Note: the PDK is modified. The flow below ran on ASAP7 with modified .lib files, in which the cells' delays, pin capacitances and power were randomly rescaled. The results are therefore not those of the original ASAP7. The other PDK files (.lef, .gds, wire RC) are unchanged.

## config.mk

```make
export PLATFORM = asap7
export DESIGN_NAME = etap_tap_ctrl_flat
export DESIGN_NICKNAME = d
export VERILOG_FILES = /design/src/rtl/etap_tap_ctrl_pkg.sv /design/src/rtl/etap_tap_ctrl_if.sv /design/src/rtl/etap_tap_ctrl_fsm.sv /design/src/rtl/etap_tap_ctrl.sv /design/src/flat_wrapper.sv
export SDC_FILE = /design/constraint.sdc
export NUM_CORES = 1
export LEC_CHECK = 0
export BC_NLDM_LIB_FILES = /design/modified/asap7sc7p5t_AO_RVT_FF_nldm_211120.lib /design/modified/asap7sc7p5t_INVBUF_RVT_FF_nldm_220122.lib /design/modified/asap7sc7p5t_OA_RVT_FF_nldm_211120.lib /design/modified/asap7sc7p5t_SIMPLE_RVT_FF_nldm_211120.lib /design/modified/asap7sc7p5t_SEQ_RVT_FF_nldm_220123.lib
export BUFFER_PORTS_ARGS = -buffer_cell BUFx2_ASAP7_75t_R
export CAP_MARGIN = 15
export CELL_PAD_IN_SITES_DETAIL_PLACEMENT = 1
export CELL_PAD_IN_SITES_GLOBAL_PLACEMENT = 2
export CORE_ASPECT_RATIO = 2
export CORE_MARGIN = 1.2
export CORE_UTILIZATION = 38
export CORNER = BC
export DETAILED_ROUTE_END_ITERATION = 10
export PLACE_DENSITY_LB_ADDON = 0.1
export REMOVE_ABC_BUFFERS = 1
export SLEW_MARGIN = 20
export SYNTH_ARGS = -nofsm -noshare
export SYNTH_HDL_FRONTEND = slang
export SYNTH_HIERARCHICAL = 1
export SYNTH_MINIMUM_KEEP_SIZE = 0
export SYNTH_SLANG_ARGS = --single-unit
```

## constraint.sdc

```tcl
# times in ps, capacitances in fF
create_clock -name clk_i -period 440 [get_ports clk_i]
set_clock_uncertainty 20 [all_clocks]
set_input_delay 44 -clock clk_i [delete_from_list [all_inputs] [get_ports clk_i]]
set_output_delay 44 -clock clk_i [all_outputs]
set_load 2 [all_outputs]
```

## src/rtl/etap_tap_ctrl_pkg.sv

```systemverilog
// Shared EJTAG TAP definitions: state encoding, instruction opcodes and DR select codes.
// The select codes are shared with mux_dr, so keep them in sync with that block.
package etap_tap_ctrl_pkg;

    typedef logic [3:0] tap_state_t;

    localparam tap_state_t TLR    = 4'd0;
    localparam tap_state_t RTI    = 4'd1;
    localparam tap_state_t SEL_DR = 4'd2;
    localparam tap_state_t CAP_DR = 4'd3;
    localparam tap_state_t SH_DR  = 4'd4;
    localparam tap_state_t EX1_DR = 4'd5;
    localparam tap_state_t PAU_DR = 4'd6;
    localparam tap_state_t EX2_DR = 4'd7;
    localparam tap_state_t UPD_DR = 4'd8;
    localparam tap_state_t SEL_IR = 4'd9;
    localparam tap_state_t CAP_IR = 4'd10;
    localparam tap_state_t SH_IR  = 4'd11;
    localparam tap_state_t EX1_IR = 4'd12;
    localparam tap_state_t PAU_IR = 4'd13;
    localparam tap_state_t EX2_IR = 4'd14;
    localparam tap_state_t UPD_IR = 4'd15;

    localparam logic [4:0] IR_IDCODE         = 5'h01;
    localparam logic [4:0] IR_SAMPLE_PRELOAD = 5'h02;
    localparam logic [4:0] IR_IMPCODE        = 5'h03;
    localparam logic [4:0] IR_ADDRESS        = 5'h08;
    localparam logic [4:0] IR_DATA           = 5'h09;
    localparam logic [4:0] IR_CONTROL        = 5'h0A;
    localparam logic [4:0] IR_EJTAGBOOT      = 5'h0C;
    localparam logic [4:0] IR_BYPASS         = 5'h1F;

    localparam logic [3:0] SEL_IDCODE         = 4'd0;
    localparam logic [3:0] SEL_IMPCODE        = 4'd1;
    localparam logic [3:0] SEL_ADDRESS        = 4'd2;
    localparam logic [3:0] SEL_DATA           = 4'd3;
    localparam logic [3:0] SEL_CONTROL        = 4'd4;
    localparam logic [3:0] SEL_EJTAGBOOT      = 4'd5;
    localparam logic [3:0] SEL_SAMPLE_PRELOAD = 4'd6;
    localparam logic [3:0] SEL_BYPASS         = 4'd7;

    // Unrecognised opcodes fall back to BYPASS so the chain length stays defined.
    function automatic logic [3:0] ir_decode(input logic [4:0] code);
        logic [3:0] sel;
        case (code)
            IR_IDCODE:         sel = SEL_IDCODE;
            IR_IMPCODE:        sel = SEL_IMPCODE;
            IR_ADDRESS:        sel = SEL_ADDRESS;
            IR_DATA:           sel = SEL_DATA;
            IR_CONTROL:        sel = SEL_CONTROL;
            IR_EJTAGBOOT:      sel = SEL_EJTAGBOOT;
            IR_SAMPLE_PRELOAD: sel = SEL_SAMPLE_PRELOAD;
            default:           sel = SEL_BYPASS;
        endcase
        return sel;
    endfunction

endpackage

```

## src/rtl/etap_tap_ctrl_if.sv

```systemverilog
// DR-side link between the TAP controller (master) and mux_dr (slave).
interface etap_tap_ctrl_if;
    logic       capture_dr;
    logic       shift_dr;
    logic       clk_dr;
    logic       update_dr;
    logic [3:0] sel;
    logic       dr_tdo;

    modport master (
        output capture_dr,
        output shift_dr,
        output clk_dr,
        output update_dr,
        output sel,
        input  dr_tdo
    );

    modport slave (
        input  capture_dr,
        input  shift_dr,
        input  clk_dr,
        input  update_dr,
        input  sel,
        output dr_tdo
    );
endinterface

```

## src/rtl/etap_tap_ctrl_fsm.sv

```systemverilog
// IEEE 1149.1 16-state TAP state machine; exposes both the current and next state
// so the top can act on the edge that enters Test-Logic-Reset.
module etap_tap_ctrl_fsm
    import etap_tap_ctrl_pkg::*;
(
    input  logic       clk_i,
    input  logic       resetn_i,
    input  logic       tms_i,
    output tap_state_t state_o,
    output tap_state_t state_d_o
);

    tap_state_t state_q;
    tap_state_t state_d;

    always_comb begin
        state_d = state_q;
        case (state_q)
            TLR:    if (!tms_i) state_d = RTI;
            RTI:    if (tms_i)  state_d = SEL_DR;
            SEL_DR: state_d = tms_i ? SEL_IR : CAP_DR;
            CAP_DR: state_d = tms_i ? EX1_DR : SH_DR;
            SH_DR:  if (tms_i)  state_d = EX1_DR;
            EX1_DR: state_d = tms_i ? UPD_DR : PAU_DR;
            PAU_DR: if (tms_i)  state_d = EX2_DR;
            EX2_DR: state_d = tms_i ? UPD_DR : SH_DR;
            UPD_DR: state_d = tms_i ? SEL_DR : RTI;
            SEL_IR: state_d = tms_i ? TLR    : CAP_IR;
            CAP_IR: state_d = tms_i ? EX1_IR : SH_IR;
            SH_IR:  if (tms_i)  state_d = EX1_IR;
            EX1_IR: state_d = tms_i ? UPD_IR : PAU_IR;
            PAU_IR: if (tms_i)  state_d = EX2_IR;
            EX2_IR: state_d = tms_i ? UPD_IR : SH_IR;
            UPD_IR: state_d = tms_i ? SEL_DR : RTI;
            default: state_d = TLR;
        endcase
    end

    always_ff @(posedge clk_i) begin
        if (!resetn_i) begin
            state_q <= TLR;
        end else begin
            state_q <= state_d;
        end
    end

    assign state_o   = state_q;
    assign state_d_o = state_d;

endmodule

```

## src/rtl/etap_tap_ctrl.sv

```systemverilog
// EJTAG TAP controller front end: FSM, instruction register with decode to the DR
// select, Moore DR strobes and the registered serial output.
module etap_tap_ctrl
    import etap_tap_ctrl_pkg::*;
#(
    parameter int              IR_W     = 5,
    parameter logic [IR_W-1:0] IR_RESET = 5'h01
) (
    input  logic            clk_i,
    input  logic            resetn_i,
    input  logic            tms_i,
    input  logic            tdi_i,
    etap_tap_ctrl_if.master dr_if,
    output logic            tdo_o,
    output logic            tdo_en_o,
    output logic [IR_W-1:0] ir_o,
    output logic            tlr_o
);

    localparam logic [IR_W-1:0] IR_CAPTURE = {{(IR_W-1){1'b0}}, 1'b1};

    tap_state_t state;
    tap_state_t state_d;

    logic [IR_W-1:0] ir_sh_q, ir_sh_d;
    logic [IR_W-1:0] ir_q, ir_d;
    logic [3:0]      sel_q, sel_d;
    logic            tdo_q, tdo_d;
    logic            tdo_en_q, tdo_en_d;

    etap_tap_ctrl_fsm u_fsm (
        .clk_i     (clk_i),
        .resetn_i  (resetn_i),
        .tms_i     (tms_i),
        .state_o   (state),
        .state_d_o (state_d)
    );

    // Moving into TLR overrides any latch so the IR is already IDCODE once TLR is visible.
    always_comb begin
        ir_sh_d = ir_sh_q;
        ir_d    = ir_q;
        sel_d   = sel_q;
        case (state)
            CAP_IR: ir_sh_d = IR_CAPTURE;
            SH_IR:  ir_sh_d = {tdi_i, ir_sh_q[IR_W-1:1]};
            UPD_IR: begin
                ir_d  = ir_sh_q;
                sel_d = ir_decode(ir_sh_q);
            end
            default: ;
        endcase
        if (state_d == TLR) begin
            ir_d  = IR_RESET;
            sel_d = SEL_IDCODE;
        end
    end

    always_comb begin
        tdo_d    = tdo_q;
        tdo_en_d = 1'b0;
        case (state)
            SH_IR: begin
                tdo_d    = ir_sh_q[0];
                tdo_en_d = 1'b1;
            end
            SH_DR: begin
                tdo_d    = dr_if.dr_tdo;
                tdo_en_d = 1'b1;
            end
            default: ;
        endcase
    end

    always_ff @(posedge clk_i) begin
        if (!resetn_i) begin
            ir_sh_q  <= '0;
            ir_q     <= IR_RESET;
            sel_q    <= SEL_IDCODE;
            tdo_q    <= 1'b0;
            tdo_en_q <= 1'b0;
        end else begin
            ir_sh_q  <= ir_sh_d;
            ir_q     <= ir_d;
            sel_q    <= sel_d;
            tdo_q    <= tdo_d;
            tdo_en_q <= tdo_en_d;
        end
    end

    assign dr_if.capture_dr = (state == CAP_DR);
    assign dr_if.shift_dr   = (state == SH_DR);
    assign dr_if.clk_dr     = (state == CAP_DR) || (state == SH_DR);
    assign dr_if.update_dr  = (state == UPD_DR);
    assign dr_if.sel        = sel_q;

    assign tdo_o    = tdo_q;
    assign tdo_en_o = tdo_en_q;
    assign ir_o     = ir_q;
    assign tlr_o    = (state == TLR);

endmodule
```

## src/flat_wrapper.sv

```systemverilog
// flat-port wrapper written by rule: the top's interface ports become plain ports
module etap_tap_ctrl_flat import etap_tap_ctrl_pkg::*;
#(
    parameter int              IR_W     = 5,
    parameter logic [IR_W-1:0] IR_RESET = 5'h01
)
  (clk_i, resetn_i, tms_i, tdi_i, tdo_o, tdo_en_o, ir_o, tlr_o, dr_if_capture_dr, dr_if_shift_dr, dr_if_clk_dr, dr_if_update_dr, dr_if_sel, dr_if_dr_tdo);
  etap_tap_ctrl_if dr_if_i ();
  input  logic clk_i;
  input  logic resetn_i;
  input  logic tms_i;
  input  logic tdi_i;
  output logic tdo_o;
  output logic tdo_en_o;
  output logic [IR_W-1:0] ir_o;
  output logic tlr_o;
  output wire logic [$bits(dr_if_i.capture_dr)-1:0] dr_if_capture_dr;
  output wire logic [$bits(dr_if_i.shift_dr)-1:0] dr_if_shift_dr;
  output wire logic [$bits(dr_if_i.clk_dr)-1:0] dr_if_clk_dr;
  output wire logic [$bits(dr_if_i.update_dr)-1:0] dr_if_update_dr;
  output wire logic [$bits(dr_if_i.sel)-1:0] dr_if_sel;
  input wire logic [$bits(dr_if_i.dr_tdo)-1:0] dr_if_dr_tdo;
  assign dr_if_capture_dr = dr_if_i.capture_dr;
  assign dr_if_shift_dr = dr_if_i.shift_dr;
  assign dr_if_clk_dr = dr_if_i.clk_dr;
  assign dr_if_update_dr = dr_if_i.update_dr;
  assign dr_if_sel = dr_if_i.sel;
  assign dr_if_i.dr_tdo = dr_if_dr_tdo;
  etap_tap_ctrl #(.IR_W(IR_W), .IR_RESET(IR_RESET)) u_core (.clk_i(clk_i), .resetn_i(resetn_i), .tms_i(tms_i), .tdi_i(tdi_i), .dr_if(dr_if_i), .tdo_o(tdo_o), .tdo_en_o(tdo_en_o), .ir_o(ir_o), .tlr_o(tlr_o));
endmodule
```

## asap7_excerpts/config.mk

```make
# Some lines of asap7/config.mk
# The design's config.mk overrides what is set with ?=.
export DONT_USE_CELLS          = *x1p*_ASAP7* *xp*_ASAP7*
export DONT_USE_CELLS          += SDF* ICG*
export MIN_ROUTING_LAYER       ?= M2
export MIN_CLK_ROUTING_LAYER   ?= M4
export MAX_ROUTING_LAYER       ?= M7
```

## asap7_excerpts/tech.lef

```lef
# Some lines of asap7/lef/asap7_tech_1x_201209.lef
LAYER M1
  TYPE ROUTING ;
  DIRECTION VERTICAL ;
  PITCH 0.036 ;
  WIDTH 0.018 ;
END M1
LAYER M2
  TYPE ROUTING ;
  DIRECTION HORIZONTAL ;
  WIDTH 0.018 ;
  PITCH 0.045 0.036 ;
END M2
LAYER M3
  TYPE ROUTING ;
  DIRECTION VERTICAL ;
  PITCH 0.036 ;
  WIDTH 0.018 ;
END M3
LAYER M4
  TYPE ROUTING ;
  DIRECTION HORIZONTAL ;
  PITCH 0.048 ;
  WIDTH 0.024 ;
END M4
LAYER M5
  TYPE ROUTING ;
  DIRECTION VERTICAL ;
  PITCH 0.048 ;
  WIDTH 0.024 ;
END M5
LAYER M6
  TYPE ROUTING ;
  DIRECTION HORIZONTAL ;
  PITCH 0.064 ;
  WIDTH 0.032 ;
END M6
LAYER M7
  TYPE ROUTING ;
  DIRECTION VERTICAL ;
  PITCH 0.064 ;
  WIDTH 0.032 ;
  TYPE ROUTING ;
  DIRECTION VERTICAL ;
END M7
# Some lines of asap7/lef/asap7sc7p5t_28_R_1x_220121a.lef
SITE asap7sc7p5t
  CLASS CORE ;
  SIZE 0.054 BY 0.270 ;
END asap7sc7p5t
```

## asap7_excerpts/setRC.tcl

```tcl
# Some lines of asap7/setRC.tcl
# Resistance in kohm and capacitance in fF, per um of wire. Final timing uses extracted values instead.
set_layer_rc -layer M2 -resistance 4.62311E-02 -capacitance 1.84542E-01
set_layer_rc -layer M3 -resistance 3.63251E-02 -capacitance 1.53955E-01
set_layer_rc -layer M4 -resistance 2.03083E-02 -capacitance 1.89434E-01
set_layer_rc -layer M5 -resistance 1.93005E-02 -capacitance 1.71593E-01
set_layer_rc -layer M6 -resistance 1.18619E-02 -capacitance 1.76146E-01
set_layer_rc -layer M7 -resistance 1.25311E-02 -capacitance 1.47030E-01
set_wire_rc -signal -resistance 3.23151E-02 -capacitance 1.73323E-01
set_wire_rc -clock -resistance 5.13971E-02 -capacitance 1.44549E-01
```

## asap7_excerpts/modified/cells.lib

```liberty
/* modified .lib (not the original values) */
/* Excerpt of the modified library that the flow read. Cells: for some kinds of gate, the type with
   the most total area after synthesis of the first run. Some cells of the worst setup path after
   synthesis of the first run are included. Some of that path's arcs have their delay table, with
   only the index points near the path's slews and loads. Of an arc's conditions, only those that
   set its delay on the path are kept. The other tables are samples, cut to their first index
   points. Units and nominal conditions, the same in each file, are given once. Everything else is
   left out. */
/* /design/modified/asap7sc7p5t_AO_RVT_FF_nldm_211120.lib (modified) */
library (asap7sc7p5t_AO_RVT_FF_nldm_211120) {
  delay_model : table_lookup;
  capacitive_load_unit (1,ff);
  leakage_power_unit : "1pW";
  time_unit : "1ps";
  voltage_unit : "1V";
  input_threshold_pct_fall : 50;
  input_threshold_pct_rise : 50;
  nom_voltage : 0.77;
  output_threshold_pct_fall : 50;
  output_threshold_pct_rise : 50;
  slew_lower_threshold_pct_fall : 10;
  slew_lower_threshold_pct_rise : 10;
  slew_upper_threshold_pct_fall : 90;
  slew_upper_threshold_pct_rise : 90;
  lu_table_template (delay_template_7x7_x1) {
    variable_1 : input_net_transition;
    variable_2 : total_output_net_capacitance;
  }
  cell (AO21x1_ASAP7_75t_R) {
    area : 0.08748;
    leakage_power () {
      value : 94.3174;
    }
    pin (Y) {
      direction : output;
      function : "(A1 * A2) + (B)";
    }
    pin (A1) {
      direction : input;
      capacitance : 0.620008;
    }
    pin (A2) {
      direction : input;
      capacitance : 0.634173;
    }
    pin (B) {
      direction : input;
      capacitance : 0.634463;
    }
  }
  cell (AO221x1_ASAP7_75t_R) {
    area : 0.1458;
    pin (Y) {
      direction : output;
      function : "(A1 * A2) + (B1 * B2) + (C)";
      timing () {
        related_pin : "A2";
        timing_sense : positive_unate;
        timing_type : combinational;
        when : "(A1 * B1 * !B2 * !C)";
        cell_fall (delay_template_7x7_x1) {
          index_1 ("5, 10");
          index_2 ("0.72, 1.44, 2.88, 5.76");
          values ( \
            "19.1949, 21.523, 25.4033, 32.1379", \
            "20.1447, 22.4862, 26.3633, 33.1" \
          );
        }
      }
    }
    pin (A1) {
      direction : input;
      capacitance : 0.524398;
    }
    pin (A2) {
      direction : input;
      capacitance : 0.490212;
    }
    pin (B1) {
      direction : input;
      capacitance : 0.570435;
    }
    pin (B2) {
      direction : input;
      capacitance : 0.537586;
    }
    pin (C) {
      direction : input;
      capacitance : 0.534412;
    }
  }
}
/* /design/modified/asap7sc7p5t_INVBUF_RVT_FF_nldm_220122.lib (modified) */
library (asap7sc7p5t_INVBUF_RVT_FF_nldm_211120) {
  lu_table_template (delay_template_7x7_x1) {
    variable_1 : input_net_transition;
    variable_2 : total_output_net_capacitance;
  }
  cell (BUFx6f_ASAP7_75t_R) {
    area : 0.1458;
    leakage_power () {
      value : 185.26;
    }
    pin (Y) {
      direction : output;
      function : "A";
      timing () {
        related_pin : "A";
        timing_sense : positive_unate;
        timing_type : combinational;
        cell_rise (delay_template_7x7_x1) {
          index_1 ("5, 10");
          index_2 ("2.88, 5.76");
          values ( \
            "12.6329, 14.5525", \
            "14.4134, 16.3232" \
          );
        }
      }
    }
    pin (A) {
      direction : input;
      capacitance : 1.46648;
    }
  }
  cell (INVx1_ASAP7_75t_R) {
    area : 0.04374;
    leakage_power () {
      value : 35.5517;
    }
    pin (Y) {
      direction : output;
      function : "!A";
    }
    pin (A) {
      direction : input;
      capacitance : 0.642693;
    }
  }
  cell (INVx2_ASAP7_75t_R) {
    area : 0.05832;
    pin (Y) {
      direction : output;
      function : "!A";
      timing () {
        related_pin : "A";
        timing_sense : negative_unate;
        timing_type : combinational;
        cell_fall (delay_template_7x7_x1) {
          index_1 ("10, 20, 40");
          index_2 ("5.76, 11.52");
          values ( \
            "9.92937, 15.9258", \
            "12.5944, 18.6992", \
            "16.355, 24.0162" \
          );
        }
      }
    }
    pin (A) {
      direction : input;
      capacitance : 1.24122;
    }
  }
}
/* /design/modified/asap7sc7p5t_OA_RVT_FF_nldm_211120.lib (modified) */
library (asap7sc7p5t_OA_RVT_FF_nldm_211120) {
  lu_table_template (delay_template_7x7_x1) {
    variable_1 : input_net_transition;
    variable_2 : total_output_net_capacitance;
  }
  power_lut_template (power_template_7x7_x1) {
    variable_1 : input_transition_time;
    variable_2 : total_output_net_capacitance;
  }
  cell (OA211x2_ASAP7_75t_R) {
    area : 0.11664;
    leakage_power () {
      value : 115.364;
    }
    pin (Y) {
      direction : output;
      function : "(A1 * B * C) + (A2 * B * C)";
      timing () {
        related_pin : "C";
        timing_sense : positive_unate;
        timing_type : combinational;
        when : "(A1 * A2 * B)";
        cell_fall (delay_template_7x7_x1) {
          index_1 ("10, 20, 40, 80");
          index_2 ("1.44, 2.88, 5.76");
          values ( \
            "23.5099, 25.9024, 29.6967", \
            "26.2001, 28.5966, 32.3785", \
            "32.0177, 34.4159, 38.187", \
            "41.9061, 44.4577, 48.3897" \
          );
        }
      }
      internal_power () {
        related_pin : "C";
        when : "(!A1 * A2 * B)";
        rise_power (power_template_7x7_x1) {
          index_1 ("5, 10");
          index_2 ("1.44, 2.88, 5.76");
          values ( \
            "0.316851, 0.325134, 0.337883", \
            "0.313913, 0.321915, 0.334774" \
          );
        }
      }
    }
    pin (A1) {
      direction : input;
      capacitance : 0.671046;
    }
    pin (A2) {
      direction : input;
      capacitance : 0.70732;
    }
    pin (B) {
      direction : input;
      capacitance : 0.541901;
    }
    pin (C) {
      direction : input;
      capacitance : 0.554604;
    }
  }
}
/* /design/modified/asap7sc7p5t_SIMPLE_RVT_FF_nldm_211120.lib (modified) */
library (asap7sc7p5t_SIMPLE_RVT_FF_nldm_250407) {
  lu_table_template (delay_template_7x7) {
    variable_1 : input_net_transition;
    variable_2 : total_output_net_capacitance;
  }
  power_lut_template (power_template_7x7) {
    variable_1 : input_transition_time;
    variable_2 : total_output_net_capacitance;
  }
  cell (AND2x2_ASAP7_75t_R) {
    area : 0.08748;
    cell_leakage_power : 106.926;
    leakage_power () {
      value : 106.926;
    }
    pin (Y) {
      direction : output;
      function : "(A * B)";
      timing () {
        related_pin : "B";
        timing_sense : positive_unate;
        timing_type : combinational;
        cell_fall (delay_template_7x7) {
          index_1 ("5, 10, 20");
          index_2 ("1.44, 2.88, 5.76, 11.52");
          values ( \
            "18.3868, 21.3478, 26.3908, 35.5737", \
            "20.5544, 23.5157, 28.5632, 37.7713", \
            "24.7759, 27.717, 32.7867, 41.9835" \
          );
        }
      }
      internal_power () {
        related_pin : "B";
        rise_power (power_template_7x7) {
          index_1 ("5, 10");
          index_2 ("1.44, 2.88");
          values ( \
            "0.958607, 0.990618", \
            "0.944112, 0.972093" \
          );
        }
      }
    }
    pin (A) {
      direction : input;
      capacitance : 0.610769;
    }
    pin (B) {
      direction : input;
      capacitance : 0.623172;
    }
  }
  cell (NAND2x1_ASAP7_75t_R) {
    area : 0.08748;
    cell_leakage_power : 46.0044;
    leakage_power () {
      value : 46.0044;
    }
    pin (Y) {
      direction : output;
      function : "(!A) + (!B)";
      timing () {
        related_pin : "A";
        timing_sense : negative_unate;
        timing_type : combinational;
        cell_rise (delay_template_7x7) {
          index_1 ("5, 10");
          index_2 ("0.72, 1.44, 2.88");
          values ( \
            "6.5917, 8.29362, 11.6019", \
            "7.98488, 9.69697, 13.0278" \
          );
        }
      }
    }
    pin (A) {
      direction : input;
      capacitance : 1.19767;
    }
    pin (B) {
      direction : input;
      capacitance : 1.19941;
    }
  }
  cell (NOR2x1_ASAP7_75t_R) {
    area : 0.08748;
    cell_leakage_power : 30.7348;
    leakage_power () {
      value : 30.7348;
    }
    pin (Y) {
      direction : output;
      function : "(!A * !B)";
      timing () {
        related_pin : "A";
        timing_sense : negative_unate;
        timing_type : combinational;
        cell_rise (delay_template_7x7) {
          index_1 ("5, 10, 20");
          index_2 ("0.72, 1.44, 2.88");
          values ( \
            "6.24663, 7.9858, 11.3874", \
            "7.36866, 9.16334, 12.5819", \
            "8.8142, 10.9539, 14.7526" \
          );
        }
      }
    }
    pin (A) {
      direction : input;
      capacitance : 1.06765;
    }
    pin (B) {
      direction : input;
      capacitance : 1.08211;
    }
  }
  cell (OR2x2_ASAP7_75t_R) {
    area : 0.08748;
    pin (Y) {
      direction : output;
      function : "(A) + (B)";
      timing () {
        related_pin : "A";
        timing_sense : positive_unate;
        timing_type : combinational;
        cell_fall (delay_template_7x7) {
          index_1 ("5, 10, 20");
          index_2 ("1.44, 2.88");
          values ( \
            "14.792, 16.9788", \
            "15.8474, 18.0325", \
            "17.8365, 20.0224" \
          );
        }
      }
    }
    pin (A) {
      direction : input;
      capacitance : 0.757837;
    }
    pin (B) {
      direction : input;
      capacitance : 0.755095;
    }
  }
  cell (OR3x1_ASAP7_75t_R) {
    area : 0.08748;
    cell_leakage_power : 42.2279;
    leakage_power () {
      value : 42.2279;
    }
    pin (Y) {
      direction : output;
      function : "(A) + (B) + (C)";
    }
    pin (A) {
      direction : input;
      capacitance : 0.862877;
    }
    pin (B) {
      direction : input;
      capacitance : 0.809407;
    }
    pin (C) {
      direction : input;
      capacitance : 0.853074;
    }
  }
  cell (TIELOx1_ASAP7_75t_R) {
    area : 0.04374;
    cell_leakage_power : 0.842978;
    leakage_power () {
      value : 0.842978;
    }
    pin (L) {
      direction : output;
      function : "0";
    }
  }
  cell (XNOR2x2_ASAP7_75t_R) {
    area : 0.16038;
    cell_leakage_power : 168.258;
    leakage_power () {
      value : 168.258;
    }
    pin (Y) {
      direction : output;
      function : "(A * B) + (!A * !B)";
      timing () {
        related_pin : "A";
        timing_sense : non_unate;
        timing_type : combinational;
        cell_rise (delay_template_7x7) {
          index_1 ("5, 10");
          index_2 ("1.44, 2.88, 5.76");
          values ( \
            "18.8691, 20.9325, 24.6369", \
            "19.9205, 21.9888, 25.6895" \
          );
        }
      }
    }
    pin (A) {
      direction : input;
      capacitance : 1.10388;
    }
    pin (B) {
      direction : input;
      capacitance : 1.03463;
    }
  }
}
/* /design/modified/asap7sc7p5t_SEQ_RVT_FF_nldm_220123.lib (modified) */
library (asap7sc7p5t_SEQ_RVT_FF_nldm_220123) {
  lu_table_template (delay_template_7x7) {
    variable_1 : input_net_transition;
    variable_2 : total_output_net_capacitance;
  }
  power_lut_template (passive_power_template_7x1) {
    variable_1 : input_transition_time;
  }
  cell (DFFHQNx1_ASAP7_75t_R) {
    area : 0.2916;
    leakage_power () {
      value : 123.572;
    }
    pin (QN) {
      direction : output;
      function : "IQN";
      timing () {
        related_pin : "CLK";
        timing_sense : non_unate;
        timing_type : rising_edge;
        cell_rise (delay_template_7x7) {
          index_1 ("5, 10");
          index_2 ("2.88, 5.76, 11.52");
          values ( \
            "42.5329, 51.6495, 67.6078", \
            "44.0722, 53.2093, 69.1807" \
          );
        }
      }
    }
    pin (CLK) {
      direction : input;
      capacitance : 0.51157;
      internal_power () {
        when : "(!D * !QN)";
        fall_power (passive_power_template_7x1) {
          index_1 ("5, 10");
          values ( \
            "0.948919, 0.94126" \
          );
        }
      }
    }
    pin (D) {
      direction : input;
      capacitance : 0.608923;
    }
    ff (IQN,IQNN) {
      clocked_on : "CLK";
      next_state : "!D";
    }
  }
}
```

# results with the modified .lib
### Word-level counts from Yosys, hierarchy flattened

Cells that the tools add are included.

* bits in registers: 20

* equality and inequality tests: 22
* multiplexer cells: 20
* bitwise gates (word level): 1
* reduce and logical (&&, ||, !) cells: 8

Operators with widths (count)
* $pmux 4 s15: 1
* $mux 4: 10
* $eq 4x4->1 const B: 8
* $pmux 3 s7: 1
* $eq 5x4->1 const B: 4
* $eq 4x3->1 const B: 4
* $eq 5x2->1 const B: 2
* $pmux 5 s2: 1
* $eq 4x2->1 const B: 2
* $logic_not 4->1: 2
* $mux 3: 2
* $reduce_or 2->1: 3
* $eq 5x1->1 const B: 1
* $eq 4x1->1 const B: 1
* $mux 2: 2
* $reduce_bool 2->1: 2
* $mux 1: 2
* $pmux 1 s2: 1
* $logic_or 1x1->1: 1
* $not 1->1: 1

### Logic depth before layout (Yosys ltp)

Gate-level depths: netlist of the first run.

* depth in word-level cells: 5
* gate-level depth with buffers: 9

### Cells and area by module

Netlist of the first run, hierarchy kept.

By module, submodules not included
* etap_tap_ctrl: times used 1, cells each 99, area an instance 11.868 um^2
* etap_tap_ctrl_fsm: times used 1, cells each 45, area an instance 5.424 um^2

### Worst setup path before layout of the first run

No wires, ideal clock.

* kind: register to register
* start: reg u_core.u_fsm.state_q[3] (netlist: u_core/u_fsm/state_o[3])
* end: reg u_core.sel_q[0] (netlist: u_core/dr_if.sel[0])
* setup time: 8.4 ps
* arrival: 204.6 ps
* path slack: 207.0 ps
* stages on the path, launching flop included: 8
* cells stage by stage: DFFHQNx1 INVx2 AND2x2 AO221x1 OR2x2 OR4x1 AND2x2 OA211x2

* longest elaborated chain between the ends: 5

RTL lines
* from (decl): line etap_tap_ctrl_fsm.sv:13 `tap_state_t state_q;`
* from (signal assigned): line etap_tap_ctrl_fsm.sv:43 `state_q <= state_d;`
* $eq 4x4->1: line etap_tap_ctrl_fsm.sv:18 `case (state_q)`
* $reduce_or 2->1 (no source line)
* $pmux 4 s15 (*): line etap_tap_ctrl_fsm.sv:18
* via u_core.state_d[1]: line etap_tap_ctrl.sv:23 `tap_state_t state_d;`
* $logic_not 4->1 (*): line etap_tap_ctrl.sv:53 `if (state_d == TLR) begin`
* $reduce_or 2->1 (no source line) (*)
* to (signal assigned): line etap_tap_ctrl.sv:85 `sel_q <= sel_d;`
* to (decl): line etap_tap_ctrl.sv:27 `logic [3:0] sel_q, sel_d;`

Mark *: on every way through the listed nets, which the timed path passes. The rest lies on a longest branch.
A chain may end at the register's enable or synchronous reset.

### Worst setup path in the final report of the first run

* start: reg u_core.u_fsm.state_q[0] (netlist: u_core/u_fsm/state_o[0])
* end: out dr_if_clk_dr

* longest elaborated chain between the ends: 2

RTL lines
* $eq 4x2->1 / $eq 4x3->1 (equally long branches): line etap_tap_ctrl.sv:93 `assign dr_if.clk_dr = (state == CAP_DR) || (state == SH_DR);`
* $logic_or 1x1->1 (*): line etap_tap_ctrl.sv:93
* to (decl): line flat_wrapper.sv:19 `output wire logic [$bits(dr_if_i.clk_dr)-1:0] dr_if_clk_dr;`

Mark *: on every way between the ends. The rest lies on a longest branch, timed or not.

### Cells and area after synthesis of the first run, for the excerpt's cell types

Instances and area
* DFFHQNx1: count 19, total area 5.540 um^2
* AND2x2: count 12, total area 1.050 um^2
* OA211x2: count 9, total area 1.050 um^2
* INVx1: count 22, total area 0.962 um^2
* NAND2x1: count 11, total area 0.962 um^2
* BUFx6f: count 6, total area 0.875 um^2
* AO21x1: count 8, total area 0.700 um^2
* OR3x1: count 5, total area 0.437 um^2
* NOR2x1: count 4, total area 0.350 um^2
* OR2x2: count 4, total area 0.350 um^2
* XNOR2x2: count 2, total area 0.321 um^2
* AO221x1: count 1, total area 0.146 um^2
* INVx2: count 2, total area 0.117 um^2
* TIELOx1: count 1, total area 0.044 um^2
* types not in the excerpt (12): count 38, total area 4.389 um^2
* all cells: count 144, total area 17.292 um^2

### Slew, load and delay along the worst setup path after synthesis of the first run

No wires, ideal clock.

* kind: register to register
* launch clock arrival: 0.0 ps

Arc by arc
* DFFHQNx1: pins CLK to QN, edges rise to rise, input transition 0.0 ps, fanout 6, load 5.40 fF, arc delay 48.9 ps, output arrival 48.9 ps
* INVx2: pins A to Y, edges rise to fall, input transition 40.0 ps, fanout 7, load 5.98 fF, arc delay 16.6 ps, output arrival 65.6 ps
* AND2x2: pins A to Y, edges fall to fall, input transition 20.7 ps, fanout 2, load 1.43 fF, arc delay 26.4 ps, output arrival 92.0 ps
* AO221x1: pins A2 to Y, edges fall to fall, input transition 9.9 ps, fanout 2, load 1.52 fF, arc delay 22.7 ps, output arrival 114.7 ps
* OR2x2: pins A to Y, edges fall to fall, input transition 11.6 ps, fanout 1, load 0.83 fF, arc delay 15.3 ps, output arrival 129.9 ps
* OR4x1: pins D to Y, edges fall to fall, input transition 5.8 ps, fanout 1, load 0.62 fF, arc delay 22.4 ps, output arrival 152.4 ps
* AND2x2: pins B to Y, edges fall to fall, input transition 8.7 ps, fanout 8, load 5.21 fF, arc delay 27.0 ps, output arrival 179.4 ps
* OA211x2: pins C to Y, edges fall to fall, input transition 21.4 ps, fanout 1, load 0.61 fF, arc delay 25.2 ps, output arrival 204.6 ps

* arrival: 204.6 ps
* data required time: 411.6 ps
* path slack: 207.0 ps

# results with the modified .lib
==> impl_metrics.env, run 1 <==
export IMPL_worst_slew_pin_slew_ps=99.9
export IMPL_die_w_um=7.17
export IMPL_seqPwrFrac_pct=50.6
export IMPL_p_per_area_nw_per_um2=8790
export IMPL_rrSetupSlack_ps=163
export IMPL_syn_inst=144
export IMPL_fin_util_pct=45.9
export IMPL_p_total_mw=0.174
export IMPL_finalSetupViolCount=0
export IMPL_fin_crit_sh_pct=69.0
export IMPL_period_needed_ps=304
export IMPL_synth_seq_cells=19
export IMPL_diodes=0
export IMPL_synth_avg_cell_area_um2=0.120
export IMPL_fin_setup_tns_ps=0
export IMPL_final_area_um2=19.8
export IMPL_place_gp_congestion=0.504
export IMPL_critPathKind="reg -> out"
export IMPL_initial_core_util_pct=40.1
export IMPL_io_buffers=19
export IMPL_drv_cap=0
export IMPL_dr_pass1_iters=3
export IMPL_endpoint_kind="primary output"
export IMPL_antenna_left=0
export IMPL_htreeDepth=1
export IMPL_grt_pass1_vias=1224
export IMPL_die_area_um2=85.6
export IMPL_leakagePower_nw=11.5
export IMPL_fillers=307
export IMPL_fmax_ghz=3.29
export IMPL_coreArea_um2=43.1
export IMPL_cts_root_buf="BUFx2"
export IMPL_maxSlewHeadroom_pct=68.8
export IMPL_path_cells="INVx1 -> AND2x2 -> AND2x2 -> OR2x2 -> BUFx2"
export IMPL_min_to="u_core/u_fsm/state_o[1]"
export IMPL_power_switching_mw=0.0340
export IMPL_hold_class="in -> reg"
export IMPL_slew_violations=0
export IMPL_finalNetCount=161
export IMPL_netlist_area_um2=17.3
export IMPL_hold_violations=0
export IMPL_fp_dieH_um=11.9
export IMPL_status="complete, no violations"
export IMPL_arrival_ps=240
export IMPL_hpwl_um=272
export IMPL_ys_warn_count=34
export IMPL_synth_adder_area_share_pct=0
export IMPL_sw_frac_of_total_pct=19.5
export IMPL_rr_startpoint="u_core/u_fsm/state_o[2]"
export IMPL_postCtsSetupBuffers=0
export IMPL_grt_overflow=0
export IMPL_synth_xor_area_share_pct=1.85
export IMPL_drt_total_wl_um=318
export IMPL_areaGrowthSynthToFinish_pct=14.5
export IMPL_synth_comb_area_leader="simple AND/OR/NAND/NOR gates"
export IMPL_critPathMaxFanout=11
export IMPL_p_clk_share_pct=35.9
export IMPL_synthDistinctLibCells=26
export IMPL_required_ps=376
export IMPL_place_area_um2=19.3
export IMPL_drive_above_1_share_pct=40.0
export IMPL_start_kind="flip-flop"
export IMPL_clk_pin_slew_ps=28
export IMPL_grt_usage_pct=4.86
export IMPL_io_pins=21
export IMPL_worstHoldStart="resetn_i"
export IMPL_yosys_area_share_simple_pct=28.9
export IMPL_cts_tree="done"
export IMPL_rr_worst_depth=7
export IMPL_cts_buffer_depth=2
export IMPL_ctsHoldBuffers=0
export IMPL_vias=1135
export IMPL_cts_made_buffers=3
export IMPL_ctsResizeCount=0
export IMPL_drc=0
export IMPL_whs_path_depth=2
export IMPL_grt_max_degree=15
export IMPL_clk_latency_ps=38
export IMPL_p_int_mw=0.140
export IMPL_comb_power_share_pct=13.5
export IMPL_crit_slowest_cell="DFFHQNx1"
export IMPL_ir_worst_vdd_mv=3.44
export IMPL_synth_area_leaders="DFFHQNx1 (32%), AND2x2 (6.1%), OA211x2 (6.1%)"
export IMPL_yosysTopAreaCellShare_pct=32.0
export IMPL_clkSinkCount=19
export IMPL_rsz0062_at_grt="false"
export IMPL_yosysSeqAreaShare_pct=32.0
export IMPL_yosys_area_top_type="DFFHQNx1"
export IMPL_reg2reg_to="u_core/dr_if.sel[0]"
export IMPL_max_stage_delay_ps=72
export IMPL_via_per_inst=5.09
export IMPL_wl_per_cell_um=1.43
export IMPL_rows=34
export IMPL_worst_path_most_repeated_cell="AND2x2"
export IMPL_grt_first_pass_wirelength_um=532
export IMPL_detail_route_iter0_violations=13
export IMPL_synth_compound_area_share_pct=23.1
[registers in the layout, indices dropped and copies added, names as in the netlist]
register / cells
u_core/tdo_en_o: 1
u_core/ir_sh_q: 5
u_core/ir_o: 5
u_core/dr_if.sel: 3
u_core/u_fsm/state_o: 4
u_core/tdo_o: 1
[cell usage after synthesis]
master	count
TIELOx1	1
XNOR2x2	2
AND3x1	5
OA211x2	9
AND2x4	3
OAI22x1	5
DFFHQNx1	19
OR3x1	5
AND4x1	3
BUFx6f	6
INVx2	2
OA21x2	6
NOR2x1	4
NAND2x1	11
NAND2x2	1
AO21x1	8
AO221x1	1
OR4x1	2
INVx1	22
BUFx2	6
AO32x1	2
OR2x2	4
AND2x2	12
AOI221x1	2
AOI21x1	1
NAND3x1	2
[critical path: cells and delay by family (launching register included)]
kind,cells,cell delay (ps)
AND/OR/NAND/NOR,3,79
flip-flops,1,72
buffers and inverters,2,46
[area by class of cell]
class	instances	area, um2	area share (%)
clock buffer	4	0.452	2.28
inverter	24	1.08	5.45
timing repair buffer	19	1.39	7.00
tap	68	1.98	10.0
multi-input combinational	88	9.32	47.1
sequential	19	5.54	28.0
tie	1	0.0437	0.221
[cell usage in the layout (no fill, tap or decap)]
cell      synthesis  final
AND2x4            3      3
XNOR2x2           2      2
INVx2             2      2
NAND2x1          11     11
AO221x1           1      1
AOI21x1           1      1
OAI22x1           5      5
OA21x2            6      6
NOR2x1            4      4
AND4x1            3      3
BUFx2             6     22
INVx1            22     22
TIELOx1           1      1
AO32x1            2      2
DFFHQNx1         19     19
BUFx12            0      1
NAND2x2           1      1
OR2x2             4      4
OA211x2           9      9
AOI221x1          2      2
AND2x2           12     12
NAND3x1           2      2
OR3x1             5      5
AO21x1            8      8
AND3x1            5      5
OR4x1             2      2
[power by group through the flow]
stage               Clock [mW]  Combinational, mW  Sequential, mW
floorplan                    0             0.0183          0.0912
global placement             0             0.0235          0.0915
detailed placement           0             0.0236          0.0915
CTS                     0.0629             0.0237          0.0881
global route            0.0648             0.0246          0.0883
finish                  0.0625             0.0235          0.0881
[metal layers]
layer / vias to the layer above / wire, um / GRT usage, %
M1: 495 / - / -
M2: 598 / 107 / 7.97
M3: 27 / 191 / 12.4
M4: 15 / 6 / 0.839
M5: 0 / 13 / 1.83
M6: 0 / 0 / 0
M7: - / 0 / 0
[stage by stage]
step | setup WS (ps) | cells | hold slack [ps]
floorplan | 177 | 132 | 21.1
global placement | 164 | 219 | 24.3
detailed placement | 160 | 219 | 23.7
CTS | 136 | 223 | 10.6
global route | 126 | 223 | 8.58
finish | 136 | 223 | 10.8
[kinds of logic after synthesis]
kind of cell / Yosys count
AO/OA/AOI/OAI: 34
XOR/XNOR: 2
buffers and inverters: 36
flip-flops: 19
other: 1
AND/OR/NAND/NOR: 52
[how the worst max path moves through the flow]
stage	start	endpoint	slack (ps)
5_1_grt	u_core/u_fsm/state_o[0]	dr_if_clk_dr	126
4_1_cts	u_core/u_fsm/state_o[0]	dr_if_clk_dr	136
3_5_place_dp	u_core/u_fsm/state_o[2]	u_core/ir_o[4]	160
6_report	u_core/u_fsm/state_o[0]	dr_if_clk_dr	136
2_1_floorplan	u_core/u_fsm/state_o[2]	u_core/dr_if.sel[0]	177
3_3_place_gp	u_core/u_fsm/state_o[2]	u_core/ir_o[1]	164
Power figures use the tool's default switching activity.
==> run 2, diff against run 1 <==
--- a/config.mk
+++ b/config.mk
@@ -12,7 +12,7 @@
 export CELL_PAD_IN_SITES_GLOBAL_PLACEMENT = 2
 export CORE_ASPECT_RATIO = 2
 export CORE_MARGIN = 1.2
-export CORE_UTILIZATION = 38
+export CORE_UTILIZATION = 36
 export CORNER = BC
 export DETAILED_ROUTE_END_ITERATION = 10
 export PLACE_DENSITY_LB_ADDON = 0.1
==> constraint.sdc (replaced) <==
# times in ps, capacitances in fF
create_clock -name clk_i -period 300 [get_ports clk_i]
set_clock_uncertainty 20 [all_clocks]
set_input_delay 30 -clock clk_i [delete_from_list [all_inputs] [get_ports clk_i]]
set_output_delay 30 -clock clk_i [all_outputs]
set_load 2 [all_outputs]
# results with the modified .lib
==> run 2 against run 1 <==
Effect of this change:
- sequential cell count stayed put
- via count is 3.3% higher
- non-clock buffer count is 4 higher
- critical path depth stayed put
- first-iteration DRC count is 77% higher
- final area is 1.8% higher
- power is 48% higher
- critical endpoint unchanged
- largest power group unchanged
- highest routed layer unchanged
==> impl_metrics.env, run 2 (synthesis results as in run 1) <==
export IMPL_grt_max_degree=15
export IMPL_arrival_ps=237
export IMPL_cts_buffer_depth=2
export IMPL_ir_worst_vdd_mv=4.58
export IMPL_rsz0062_at_grt="false"
export IMPL_clk_pin_slew_ps=29
export IMPL_io_pins=21
export IMPL_clk_latency_ps=39
export IMPL_finalSetupViolCount=0
export IMPL_whs_ps=10.2
export IMPL_multi_input_area_um2=9.32
export IMPL_vias=1173
export IMPL_place_area_um2=19.5
export IMPL_endpoint_kind="primary output"
export IMPL_drive_above_1_share_pct=41.5
export IMPL_whs_path_depth=5
export IMPL_start_kind="flip-flop"
export IMPL_critPathKind="reg -> out"
export IMPL_place_gp_congestion=0.497
export IMPL_hpwl_um=282
export IMPL_diodes=0
export IMPL_htreeDepth=1
export IMPL_finalNonFillerCells=229
export IMPL_fmax_ghz=3.48
export IMPL_drc=0
export IMPL_grt_pass1_vias=1257
export IMPL_die_area_um2=89.1
export IMPL_detail_route_iter0_violations=23
export IMPL_fin_util_pct=44.4
export IMPL_cts_made_buffers=3
export IMPL_dr_pass1_iters=2
export IMPL_coreArea_um2=45.4
export IMPL_final_area_um2=20.2
export IMPL_via_per_inst=5.12
export IMPL_critPathMaxFanout=11
export IMPL_rr_startpoint="u_core/u_fsm/state_o[3]"
export IMPL_slew_violations=0
export IMPL_rows=35
export IMPL_cts_root_buf="BUFx2"
export IMPL_finalNetCount=165
export IMPL_clkSinkCount=19
export IMPL_fin_crit_sh_pct=95.7
export IMPL_io_buffers=19
export IMPL_final_cell_mix="BUFx2 (25), INVx1 (22), DFFHQNx1 (19), AND2x2 (12), NAND2x1 (11)"
export IMPL_grt_first_pass_wirelength_um=556
export IMPL_fin_setup_tns_ps=0
export IMPL_status="complete, no violations"
export IMPL_fp_dieH_um=12.2
export IMPL_grt_usage_pct=4.89
export IMPL_cp_startpoint="u_core/u_fsm/state_o[0]"
export IMPL_worstHoldStart="tdi_i"
export IMPL_rr_worst_depth=7
export IMPL_grt_overflow=0
export IMPL_drt_total_wl_um=332
export IMPL_die_w_um=7.30
export IMPL_drv_cap=0
export IMPL_ctsHoldBuffers=3
export IMPL_final_common_cell="BUFx2"
export IMPL_maxSlewHeadroom_pct=68.4
export IMPL_final_seq_area_um2=5.54
export IMPL_dp_cells=222
export IMPL_fillers=336
export IMPL_wl_per_cell_um=1.45
export IMPL_cts_tree="done"
export IMPL_hold_class="in -> reg"
export IMPL_period_needed_ps=287
export IMPL_leakagePower_nw=11.7
export IMPL_ctsResizeCount=0
export IMPL_worst_slew_pin_slew_ps=101
export IMPL_areaGrowthSynthToFinish_pct=16.6
export IMPL_initial_core_util_pct=38.1
export IMPL_hold_violations=0
export IMPL_postCtsSetupBuffers=0
export IMPL_antenna_left=0
export IMPL_p_per_area_nw_per_um2=12800
export IMPL_required_ps=250
-- run 2: stage by stage --
stage,setup slack [ps],power [mW]
4_1_cts,11.7,0.258
5_1_grt,3.73,0.262
6_report,12.8,0.258
3_3_place_gp,44.3,0.169
2_1_floorplan,36.7,0.161
3_5_place_dp,41.4,0.169
-- run 2: where the power goes --
| part | internal [mW] | total, mW | switching, mW |
|---|---|---|---|
| combinational | 0.0205 | 0.0364 | 0.0159 |
| sequential | 0.125 | 0.129 | 0.00341 |
| clock | 0.0608 | 0.0923 | 0.0314 |
-- run 2: final timing paths --
check	to	slack, ps
setup / recovery	dr_if_clk_dr	13
hold / removal	u_core/ir_sh_q[4]	10
setup reg to reg	u_core/ir_o[3]	44
hold reg to reg	u_core/ir_o[0]	24
-- run 2: area by class of cell --
cell class | count | area share, %
flip-flops and latches | 19 | 27.5
multi-input cells | 88 | 46.2
repair buffers | 23 | 8.39
inverters | 24 | 5.35
tie cells | 1 | 0.217
well taps | 70 | 10.1
clock buffers | 4 | 2.24
-- run 2: per-layer routing --
layer  global-route usage, %  vias up  wire, um
M5                      2.30        0        17
M6                         0        0         0
M3                      12.4       28       202
M4                     0.822       17         7
M1                         -      503         -
M7                         0        -         0
M2                      7.55      625       104
-- run 2: critical path: stages, from the launching register on --
cell and delay [ps]:
DFFHQNx1 72, INVx1 28, AND2x2 37, AND2x2 27
OR2x2 15, BUFx2 17
==> run 3, diff against run 2 <==
--- a/config.mk
+++ b/config.mk
@@ -5,6 +5,7 @@
 export SDC_FILE = /design/constraint.sdc
 export NUM_CORES = 1
 export LEC_CHECK = 0
+export ABC_AREA = 1
 export BC_NLDM_LIB_FILES = /design/modified/asap7sc7p5t_AO_RVT_FF_nldm_211120.lib /design/modified/asap7sc7p5t_INVBUF_RVT_FF_nldm_220122.lib /design/modified/asap7sc7p5t_OA_RVT_FF_nldm_211120.lib /design/modified/asap7sc7p5t_SIMPLE_RVT_FF_nldm_211120.lib /design/modified/asap7sc7p5t_SEQ_RVT_FF_nldm_220123.lib
 export BUFFER_PORTS_ARGS = -buffer_cell BUFx2_ASAP7_75t_R
 export CAP_MARGIN = 15
@@ -12,10 +13,12 @@
 export CELL_PAD_IN_SITES_GLOBAL_PLACEMENT = 2
 export CORE_ASPECT_RATIO = 2
 export CORE_MARGIN = 1.2
-export CORE_UTILIZATION = 36
+export CORE_UTILIZATION = 37
 export CORNER = BC
 export DETAILED_ROUTE_END_ITERATION = 10
+export MAX_ROUTING_LAYER = M5
 export PLACE_DENSITY_LB_ADDON = 0.1
+export RECOVER_POWER = 100
 export REMOVE_ABC_BUFFERS = 1
 export SLEW_MARGIN = 20
 export SYNTH_ARGS = -nofsm -noshare
# results with the modified .lib
==> run 3 against run 2 <==
Effect of this change:
- sequential cell count unchanged
- power up 34%
- worst setup slack better by 17 ps
- final area up 28%
- first-iteration DRC count down 61%
- largest cell class unchanged
- non-clock buffer count up 3
- global-route usage up 2.2 points
- clock power up 20%
- synthesized cell count up 33%
==> impl_metrics.env, run 3 <==
export IMPL_wl_m2_um=120
export IMPL_yosysSeqAreaShare_pct=24.4
export IMPL_drt_total_wl_um=438
export IMPL_dr_pass1_iters=2
export IMPL_io_pins=21
export IMPL_grt_usage_pct=7.13
export IMPL_fin_util_pct=44.0
export IMPL_diodes=0
export IMPL_vias=1399
export IMPL_use_m4_pct=1.12
export IMPL_coreArea_um2=58.9
export IMPL_clk_latency_ps=45
export IMPL_hold_violations=0
export IMPL_synth_common_cells="NAND2x1 (29), INVx1 (27), NOR2x1 (27)"
export IMPL_io_buffers=19
export IMPL_synth_seq_cells=19
export IMPL_die_w_um=7.94
export IMPL_status="complete, no violations"
export IMPL_wl_m3_um=276
export IMPL_yosysTopAreaCellShare_pct=24.4
export IMPL_final_cell_mix="NAND2x1 (32), INVx1 (29), NOR2x1 (27), BUFx2 (26), DFFHQNx1 (19)"
export IMPL_clk_pin_slew_ps=20
export IMPL_synthDistinctLibCells=28
export IMPL_drv_cap=0
export IMPL_async_flop_share_pct=0
export IMPL_cts_tree="done"
export IMPL_p_total_mw=0.344
export IMPL_busiest_layer="M3"
export IMPL_ir_worst_vdd_mv=5.47
export IMPL_worst_slew_pin_slew_ps=89.5
export IMPL_grt_first_pass_wirelength_um=716
export IMPL_hpwl_um=382
export IMPL_place_gp_congestion=0.575
export IMPL_leakagePower_nw=13.1
export IMPL_rsz0062_at_grt="false"
export IMPL_ys_warn_count=34
export IMPL_critPathKind="reg -> out"
export IMPL_finalNonFillerCells=291
export IMPL_grt_max_degree=15
export IMPL_grt_overflow=0
export IMPL_p_per_area_nw_per_um2=13300
export IMPL_detail_route_iter0_violations=9
export IMPL_cts_root_buf="BUFx4"
export IMPL_fillers=425
export IMPL_die_area_um2=107
export IMPL_fin_crit_sh_pct=90.0
export IMPL_drive_above_1_share_pct=31.8
export IMPL_final_common_cell="NAND2x1"
export IMPL_initial_core_util_pct=38.6
export IMPL_grt_use_m2_pct=8.21
export IMPL_maxSlewHeadroom_pct=72.0
export IMPL_areaGrowthSynthToFinish_pct=13.9
export IMPL_via_per_inst=4.81
export IMPL_critPathMaxFanout=8
export IMPL_endpoint_kind="primary output"
export IMPL_drc=0
export IMPL_postCtsSetupBuffers=0
export IMPL_wl_per_cell_um=1.51
export IMPL_finalNetCount=217
export IMPL_wl_m4_um=14
export IMPL_fmax_ghz=3.70
export IMPL_netlist_area_um2=22.7
export IMPL_dp_cells=280
export IMPL_htreeDepth=1
export IMPL_slew_violations=0
export IMPL_hold_class="in -> reg"
export IMPL_syn_inst=192
export IMPL_cts_made_buffers=3
export IMPL_period_needed_ps=270
export IMPL_rows=40
export IMPL_finalSetupViolCount=0
export IMPL_required_ps=250
export IMPL_cts_buffer_depth=2
export IMPL_synth_area_leaders="DFFHQNx1 (24%), NAND2x1 (11%), NOR2x1 (10%)"
export IMPL_fp_dieH_um=13.5
export IMPL_yosys_area_top_type="DFFHQNx1"
export IMPL_arrival_ps=220
export IMPL_yosysMostFrequentCell="NAND2x1"
export IMPL_ys_flop_type="DFFHQNx1"
export IMPL_clkSinkCount=19
export IMPL_grt_pass1_vias=1555
export IMPL_start_kind="flip-flop"
export IMPL_grt_util_m3_pct=13.8
export IMPL_fin_setup_tns_ps=0
export IMPL_antenna_left=0
export IMPL_synth_avg_cell_area_um2=0.118
run 3: cell count changes after synthesis, moves of 8 or more:
cell / change
NAND2x2: +9
NOR2x2: +10
OA211x2: -9
NOR2x1: +23
OAI21x1: +8
NAND2x1: +18
AOI21x1: +10
run 3: worst max-delay path, stage by stage (launching register included):
cell      delay [ps]
DFFHQNx1          70
INVx6             20
NOR2x1            17
NAND3x1           18
INVx1             12
AO21x1            16
BUFx2             17
run 3: where the power goes:
| part | switching [mW] | internal, mW | total, mW |
|---|---|---|---|
| clock | 0.0330 | 0.0780 | 0.111 |
| combinational | 0.0516 | 0.0432 | 0.0948 |
| sequential | 0.00953 | 0.129 | 0.138 |
| total | 0.0942 | 0.250 | 0.344 |
run 3: final timing paths:
| check | from | end | slack (ps) | depth (start not counted) |
|---|---|---|---|---|
| hold reg to reg | u_core/dr_if.sel[2] | u_core/dr_if.sel[2] | 23 | 3 |
| setup / recovery | u_core/u_fsm/state_o[1] | dr_if_clk_dr | 30 | 6 |
| setup reg to reg | u_core/u_fsm/state_o[3] | u_core/ir_o[0] | 50 | 10 |
| hold / removal | resetn_i | u_core/tdo_o | 1 | 4 |
run 3: layout make-up:
class,instances,area (um2),area share (%)
clock buffer,4,0.539,2.08
inverter,37,2.04,7.88
multi-input combinational,124,13.5,52.2
sequential,19,5.54,21.4
tap,80,2.33,9.00
tie,1,0.0437,0.169
timing repair buffer,26,1.90,7.32
run 3: metal layers:
metal,share of wire [%],vias up
M1,-,615
M2,27,732
M3,63,31
M4,3.2,21
M5,6.2,0
M6,0,0
M7,0,-
run 3: timing repair:
item | 4_1_cts | 5_1_grt
hold buffers | 7 | 0
hold endpoints to repair | 12 | 0
endpoints found under the setup margin | 0 | 0
gates resized for setup | 0 | 0
run 3: through the flow:
step / area, um2 / hold WS (ps) / setup WS [ps]
2_1_floorplan: 21.3 / 8.52 / 67.9
3_3_place_gp: 25.1 / 22.7 / 52.7
3_5_place_dp: 25.1 / 23.0 / 51.0
4_1_cts: 26.1 / 1.26 / 29.6
5_1_grt: 25.9 / 2.66 / 21.5
6_report: 25.9 / 1.26 / 29.9
run 3: kinds of logic (layout without fill, tap and decap cells):
group	count (synthesis)	after routing	share of synthesized area, %
buf+inv	48	67	15.3
flops	19	19	24.4
compound gates	38	38	20.7
simple gates	86	86	39.5
other cells	1	1	0.192
